$ cat src/rtl/data_path_io_engine.sv
// Data-path I/O engine: routes input beats to activations or weight lanes,
// and drains a snapshot of the SMAC results as a stream of bus beats.
module data_path_io_engine #(
  parameter int M     = 16,
  parameter int Pa    = 8,
  parameter int BW    = 128,
  parameter int NSMAC = 64
) (
  input  logic                  clk,
  input  logic                  rst_n,
  input  logic                  clr,
  input  logic                  start_wload,
  input  logic                  start_drain,
  input  logic                  in_valid,
  output logic                  in_ready,
  input  logic [BW-1:0]         in_data,
  output logic [BW-1:0]         act_out,
  output logic                  act_load,
  output logic [NSMAC*M-1:0]    wei_out,
  output logic                  wload_done,
  input  logic [NSMAC*Pa-1:0]   smac_out,
  output logic                  out_valid,
  input  logic                  out_ready,
  output logic [BW-1:0]         out_data,
  output logic                  out_last,
  output logic                  busy,
  output logic                  err
);

  localparam int WPB    = BW / M;
  localparam int WBEATS = NSMAC / WPB;
  localparam int OPB    = BW / Pa;
  localparam int OBEATS = NSMAC / OPB;
  localparam int WCW    = (WBEATS > 1) ? $clog2(WBEATS) : 1;
  localparam int OCW    = (OBEATS > 1) ? $clog2(OBEATS) : 1;

  typedef enum logic [1:0] {
    IDLE  = 2'd0,
    WLOAD = 2'd1,
    DRAIN = 2'd2
  } state_t;

  state_t               state;
  state_t               state_nxt;
  logic [WCW-1:0]       wcnt;
  logic [OCW-1:0]       ocnt;
  logic [NSMAC*Pa-1:0]  snap;
  logic                 accept;
  logic                 fire;
  logic                 wlast;
  logic                 olast;

  assign accept = in_valid && in_ready;
  assign fire   = out_valid && out_ready;
  assign wlast  = (wcnt == WCW'(WBEATS - 1));
  assign olast  = (ocnt == OCW'(OBEATS - 1));

  // Snapshot lanes are contiguous, so one output beat is one BW-wide slice.
  assign out_data = snap[int'(ocnt)*BW +: BW];

  // State register
  always_ff @(posedge clk) begin
    if (!rst_n) begin
      state <= IDLE;
    end else if (clr) begin
      state <= IDLE;
    end else begin
      state <= state_nxt;
    end
  end

  // Next-state and stream handshake outputs
  always_comb begin
    state_nxt = state;
    in_ready  = 1'b1;
    busy      = 1'b0;
    out_valid = 1'b0;
    out_last  = 1'b0;
    case (state)
      IDLE: begin
        if (start_wload) begin
          state_nxt = WLOAD;
        end else if (start_drain) begin
          state_nxt = DRAIN;
        end else begin
          state_nxt = IDLE;
        end
      end
      WLOAD: begin
        busy = 1'b1;
        if (accept && wlast) begin
          state_nxt = IDLE;
        end else begin
          state_nxt = WLOAD;
        end
      end
      DRAIN: begin
        busy      = 1'b1;
        in_ready  = 1'b0;
        out_valid = 1'b1;
        out_last  = olast;
        if (fire && olast) begin
          state_nxt = IDLE;
        end else begin
          state_nxt = DRAIN;
        end
      end
      default: begin
        state_nxt = IDLE;
      end
    endcase
  end

  // Data registers, counters, pulses and the sticky error flag
  always_ff @(posedge clk) begin
    if (!rst_n) begin
      act_out    <= {BW{1'b0}};
      act_load   <= 1'b0;
      wei_out    <= {(NSMAC*M){1'b0}};
      wload_done <= 1'b0;
      snap       <= {(NSMAC*Pa){1'b0}};
      wcnt       <= {WCW{1'b0}};
      ocnt       <= {OCW{1'b0}};
      err        <= 1'b0;
    end else if (clr) begin
      act_out    <= {BW{1'b0}};
      act_load   <= 1'b0;
      wei_out    <= {(NSMAC*M){1'b0}};
      wload_done <= 1'b0;
      snap       <= {(NSMAC*Pa){1'b0}};
      wcnt       <= {WCW{1'b0}};
      ocnt       <= {OCW{1'b0}};
    end else begin
      act_load   <= 1'b0;
      wload_done <= 1'b0;
      case (state)
        IDLE: begin
          if (accept) begin
            act_out  <= in_data;
            act_load <= 1'b1;
          end
          if (start_wload) begin
            wcnt <= {WCW{1'b0}};
            if (start_drain) begin
              err <= 1'b1;
            end
          end else if (start_drain) begin
            snap <= smac_out;
            ocnt <= {OCW{1'b0}};
          end
        end
        WLOAD: begin
          if (accept) begin
            for (int w = 0; w < WPB; w++) begin
              wei_out[(int'(wcnt)*WPB + w)*M +: M] <= in_data[w*M +: M];
            end
            wcnt       <= wlast ? {WCW{1'b0}} : wcnt + WCW'(1);
            wload_done <= wlast;
          end
          if (start_wload || start_drain) begin
            err <= 1'b1;
          end
        end
        DRAIN: begin
          if (fire) begin
            ocnt <= olast ? {OCW{1'b0}} : ocnt + OCW'(1);
          end
          if (start_wload || start_drain) begin
            err <= 1'b1;
          end
        end
        default: begin
          wcnt <= {WCW{1'b0}};
          ocnt <= {OCW{1'b0}};
        end
      endcase
    end
  end

endmodule

$ cat config.mk
export PLATFORM = ihp-sg13g2
export DESIGN_NAME = data_path_io_engine
export DESIGN_NICKNAME = d
export VERILOG_FILES = /design/src/rtl/data_path_io_engine.sv
export SDC_FILE = /design/constraint.sdc
export NUM_CORES = 2
export LEC_CHECK = 0
export BUFFER_PORTS_ARGS = -buffer_cell sg13g2_buf_2
export CAP_MARGIN = 20
export CORE_MARGIN = 25
export CORE_UTILIZATION = 33
export CTS_CLUSTER_DIAMETER = 40
export DETAILED_ROUTE_END_ITERATION = 7
export PLACE_DENSITY = 0.6
export SYNTH_ARGS = -nofsm -noshare
export SYNTH_HDL_FRONTEND = slang
export SYNTH_SLANG_ARGS = --single-unit
$ cat constraint.sdc
create_clock -name clk -period 1.1 [get_ports clk]
set_clock_uncertainty 0.05 [all_clocks]
set_input_delay 0.22 -clock clk [delete_from_list [all_inputs] [get_ports clk]]
set_output_delay 0.22 -clock clk [all_outputs]
set_load 0.02 [all_outputs]
=== After elaboration in Yosys (flattened, before gate mapping) ===
Cells that the tools add are included.

* Memories kept: 0
* Bits in latches: 0
* Memory bits (writable): 0
* Word-level logic and storage cells: 108
* Bits in read-only memories: 0
* Bits in registers: 1674
* Input bits: 647

* Shifts and indexed selects: 17
* Add/subtract/negate cells: 17
* Mux-type cells: 31
* Bitwise gates (word level): 7
* $lt $le $gt $ge: 0
* Eq/ne operators: 10
* Divide/modulo/power cells: 0
* $mul: 0
* Reduce and logical (&&, ||, !) cells: 17

{| class="wikitable"
|+ Operators by type and width
! kind !! count
|-
| bitwise mux 1024 bit || 8
|-
| variable shift 16 x 33 -> 1024 bit (first input constant) || 8
|-
| indexed part select 16 x 33 -> 1024 bit || 8
|-
| indexed part select 512 x 10 -> 128 bit || 1
|-
| negator 11 -> 33 bit || 7
|-
| negator 10 -> 33 bit || 1
|-
| adder 6 x 3 -> 7 bit (second input constant) || 4
|-
| adder 6 x 2 -> 7 bit (second input constant) || 2
|-
| two-way mux 2 bit || 7
|-
| case mux 2 bit (3 select lines) || 2
|-
| inequality test 2 bit (second input constant) || 5
|-
| two-way mux 1 bit || 9
|-
| two-way mux 3 bit || 3
|-
| case mux 3 bit (3 select lines) || 1
|-
| adder 6 x 1 -> 7 bit (second input constant) || 1
|-
| inverter 1 bit || 7
|-
| AND reduction 3 bit || 2
|-
| AND reduction 5 bit || 1
|-
| equality test 2 bit (second input constant) || 2
|-
| logical AND 1 bit || 4
|-
| AND reduction 2 bit || 2
|-
| AND reduction 4 bit || 1
|-
| OR reduction 2 bit || 2
|-
| OR reduction 4 bit || 1
|-
| 10 further kinds || 10
|}

=== Depth between registers and ports, before layout ===
* Depth in word-level cells: 10
* Gate-level depth with buffers: 9
* Depth with buffers taken out: 4

=== Worst setup path before layout ===
No wires, ideal clock.

* Path type: register to register
* From: register state[1]
* To: register wei_out[100]
* Data arrival time: 1014 ps
* Path buffers: 5
* Slack: -92 ps
* Data required time: 922 ps
* Period minus slack after synthesis: 1192 ps
* Library setup time: 128 ps
* Cell stages (with the launch flop): 10
* Cells stage by stage: dfrbpq_1 -> buf_16 -> nand2b_2 -> buf_8 -> nor4_2 -> buf_8 -> buf_16 -> buf_16 -> nand2_2 -> a21oi_2

* Longest elaborated chain between the ends: 4
* Elaborated cells on any way between the ends: 5
* Those cells by class: eq/ne: 2; mux: 1; reduce/logical: 2

{| class="wikitable"
|+ RTL lines
! item !! line !! source
|-
| start, declared || 43 || <nowiki>state_t state;</nowiki>
|-
| start signal, assigned || 68 || <nowiki>state <= state_nxt;</nowiki>
|-
| equality test 2 bit || 79 || <nowiki>case (state)</nowiki>
|-
| two-way mux 1 bit || 79 ||
|-
| logical AND 1 bit || 53 || <nowiki>assign accept = in_valid && in_ready;</nowiki>
|-
| AND reduction 2 bit (no line) * || -- ||
|-
| end signal, assigned || 119 || <nowiki>wei_out <= {(NSMAC*M){1'b0}};</nowiki>
|-
| end signal, assigned || 128 || <nowiki>wei_out <= {(NSMAC*M){1'b0}};</nowiki>
|-
| end signal, assigned by index || 155 || <nowiki>wei_out[(int'(wcnt)*WPB + w)*M +: M] <= in_data[w*M +: M];</nowiki>
|-
| end, declared || 19 || <nowiki>output logic [NSMAC*M-1:0] wei_out,</nowiki>
|}

Mark *: on every way between the ends. The rest lies on a longest branch, timed or not.
A chain may end at the register's enable or synchronous reset.

=== Final worst setup path ===
* From: register ocnt[0]
* To: output port out_data[63]

* Longest elaborated chain between the ends: 1

{| class="wikitable"
|+ RTL lines
! item !! line !! source
|-
| start, declared || 46 || <nowiki>logic [OCW-1:0] ocnt;</nowiki>
|-
| start signal, assigned || 123 || <nowiki>ocnt <= {OCW{1'b0}};</nowiki>
|-
| start signal, assigned || 132 || <nowiki>ocnt <= {OCW{1'b0}};</nowiki>
|-
| start signal, assigned || 149 || <nowiki>ocnt <= {OCW{1'b0}};</nowiki>
|-
| indexed part select 512 x 10 -> 128 bit || 59 || <nowiki>assign out_data = snap[int'(ocnt)*BW +: BW];</nowiki>
|-
| end, declared || 24 || <nowiki>output logic [BW-1:0] out_data,</nowiki>
|}

No other way between the ends.

==> results.md <==
* Routed wl Metal4 at 26000 um
* Combinational Power Share at 5.0%
* Critical path, cell by cell: buf_2, buf_16, buf_8, buf_8, mux4_1, buf_2
* Outcome: finished, violations left
* Register Area at 0.0820 sq mm
* Largest net degree at the start of global routing at 17
* Max Root-Sink Buffers at 4
* CTS tree: built
* Distinct cells, synth at 33
* Gpl congestion at 0.663
* Power Internal at 156 mW
* Grt total ovfl at 0
* Violated checks: fanout limit, setup timing
* HPWL after detailed placement at 426000 um
* Sw Share at 17.3%
* Psw at 32.7 mW
* Compound-Gate Fraction of Synth Area at 12.4%
* DR WL/cell at 40.2 um
* Mux share of post-synthesis cell area at 3.34%
* DR vias at 74352
* Core box area at 0.439 sq mm
* VDD IR-drop max at 45.5 mV
* Fillcell total at 23782
* Hold Path Class: primary input to flip-flop
* Simple-Gate Fraction of Synth Area at 18.1%
* Worst-skew pair later-pin latency at 0.47 ns
* Clk sinks at 1674
* CP arrival at 1.42 ns
* Max-fanout violation count at 1
* Die H at 715 um
* Setup TNS at -566.30 ns
* Routed WL at 535000 um
* Final setup margin at -0.587 ns
* Max-cap violations at 0
* R2R Setup Slk at -0.46 ns
* Tap cell count at 0
* Most instantiated cells after synthesis: nand2_1, dfrbpq_1, a21oi_1
* Area Overhead vs Synth at 51.1%
* Pre-CTS setup slack at -1.07 ns
* Fin cells at 13317
* Clock power share at 50.8%
* Fmax achieved at 593 MHz
* Synth top area cells: dfrbpq_1, nand2_1, a21oi_1
* Final Instance Area at 0.221 sq mm
* Kind of cell adding the most delay to the critical path: buffers and inverters
* PD cells at 856 mW/mm^2
* Vias in the first global route at 74644
* Initial antenna violation count at 5
* Period Utilization, post-route at 153%
* Clock buffer count from CTS at 462
* Synth warn at 1
* Metal3 WL at 259000 um
* Clock Root Buffer: buf_16
* Seq/Total Area, Yosys at 56.2%
* Leading register cell type out of synthesis: dfrbpq_1
* Synth Instances at 7629
* Remaining DRCs at 0
* Port Buf Inserts at 1933
* First-pass GRT wire length at 718000 um
* Placed Cells at 11831
* IO Pins at 1934
* DR pass1 iterations at 7
* Worst slew pin tran at 0.345 ns
* Share of layout cells above drive strength 1 at 36.0%
* Endpoints failing hold at 0
* Die width at 715 um
* Slew margin rel. at 86.2%
* Crit-path max FO at 6
* Layout Nets at 13678
* Largest family of logic cells by synthesized area: simple AND/OR/NAND/NOR gates
* Die area at 0.511 sq mm
* DP Area at 0.181 sq mm
* Slowest cell on crit path: mux4_1
* Metal2 WL at 249000 um
* Clk pin slew, worst setup/hold paths at 0.02 ns
* # rows at 175
* CP required at 0.83 ns
* CP Buf/Inv Count at 5
* Mapped Area at 0.146 sq mm
* Final core utilization at 50.2%
* Worst setup EP type: output port
* WS Path Type: flip-flop to output port
* Synthesized flop and latch total at 1674
* Final ANT Viol Nets at 0
* DR vias/cell at 5.58
* Max Slew Vio Count at 0
* All-layer global routing usage at 12.9%
* Leak at 15700 nW
* RSZ-0062 raised after global routing: yes
* Synth top area share at 56.2%
* Setup-failing EPs final at 2062
* Sequential Power Share at 44.2%
* Min cycle time layout at 1.69 ns
* Initial Util at 33.2%
* Syn Area/Cell at 19.1 sq um
* Startpoint types: flip-flop
* Post-synthesis xor/xnor area fraction at 0.0199%
* Violation count after the first detailed-route iteration at 5793
* Area leader, netlist: dfrbpq_1
* CP max stage delay at 0.28 ns
* H-tree levels at 6
* Area of the multi-input gates at 0.0503 sq mm
* Most numerous cell in the Yosys netlist: nand2_1
==> repair_timing <==
item                                   in CTS  in global routing
setup endpoints to repair                2957               2958
endpoints found under the hold margin    1658                  2
setup buffers                              47                 43
resized for setup                         220                203
pin swaps                                  33                 21
hold buffers                              654                  1
==> worst paths after layout <==
kind,cells after the start,start,endpoint
max,6,ocnt[0],out_data[63]
min,5,clr,wei_out[361]
max reg2reg,11,state[0],wei_out[842]
min reg2reg,2,wei_out[926],wei_out[926]
==> stage by stage <==
step | hold slack [ns] | power (mW)
final | 0.132 | 189
after global routing | -0.00210 | 192
after CTS | 0.000491 | 188
after detailed placement | 0.233 | 91.3
after global placement | 0.231 | 91.2
after floorplan | 0.227 | 87.8
==> sequential cells by signal (all words and copies together), names as in the netlist, 2 cells and up <==
| register | count |
|---|---|
| wcnt | 3 |
| state | 2 |
| ocnt | 2 |
| act_out | 128 |
| snap | 512 |
| wei_out | 1024 |
==> power by group through the flow <==
stage               registers, mW  logic [mW]  clock network, mW
floorplan                    84.1        3.75                  0
global placement             84.1        7.10                  0
CTS                          83.5        8.97               95.6
detailed placement           84.1        7.15                  0
finish                       83.5        9.46               95.9
global route                 83.5        10.1               98.6
==> kinds of logic after synthesis <==
group	Yosys count
buffers and inverters	762
AO/OA/AOI/OAI	1680
multiplexers	128
other	1
flip-flops	1674
XOR/XNOR	2
AND/OR/NAND/NOR	3382
==> cell type report <==
class                           instances  area share [%]
Clock buffer                          547            10.6
Timing Repair Buffer                 4022            23.3
Multi-Input combinational cell       5192            22.8
Inverter                                5          0.0181
Tie cell                             1674            5.51
Clock inverter                        201           0.659
Antenna cell                            2         0.00493
Sequential cell                      1674            37.2
==> worst min-delay path, stage by stage <==
cell and delay (ns):
buf_2 0.05, nand2b_1 0.09, buf_8 0.11, buf_16 0.10
a21oi_2 0.03
==> routing by layer <==
metal	part of all wire, %	up-vias	global-route usage [%]
Metal2	47	35768	28.4
Metal5	0.23	-	0.0581
Metal4	4.9	81	0.869
Metal1	-	35931	-
Metal3	48	2572	22.6
==> layout by cell type (no fill, tap or decap), types with 3 or more instances in the layout <==
cell type,netlist,routed
nand2_1,2855,2712
buf_2,121,2149
tiehi,1,1674
dfrbpq_1,1674,1669
a21oi_1,1135,1095
dlygate4sd3_1,0,655
nand2_2,480,623
buf_16,133,595
a21oi_2,535,575
buf_1,240,457
buf_8,191,420
buf_4,72,293
mux4_1,128,128
inv_1,5,85
inv_2,0,81
inv_4,0,39
nor2_1,8,8
nand3_1,7,7
nor3_2,6,6
o21ai_1,5,5
dfrbpq_2,0,5
nor2b_1,5,4
a22oi_1,4,4
nand2b_2,2,3
nor2b_2,2,3
nand4_1,3,3
nand2b_1,4,3
No activity file was read; power rests on OpenSTA's default activity.
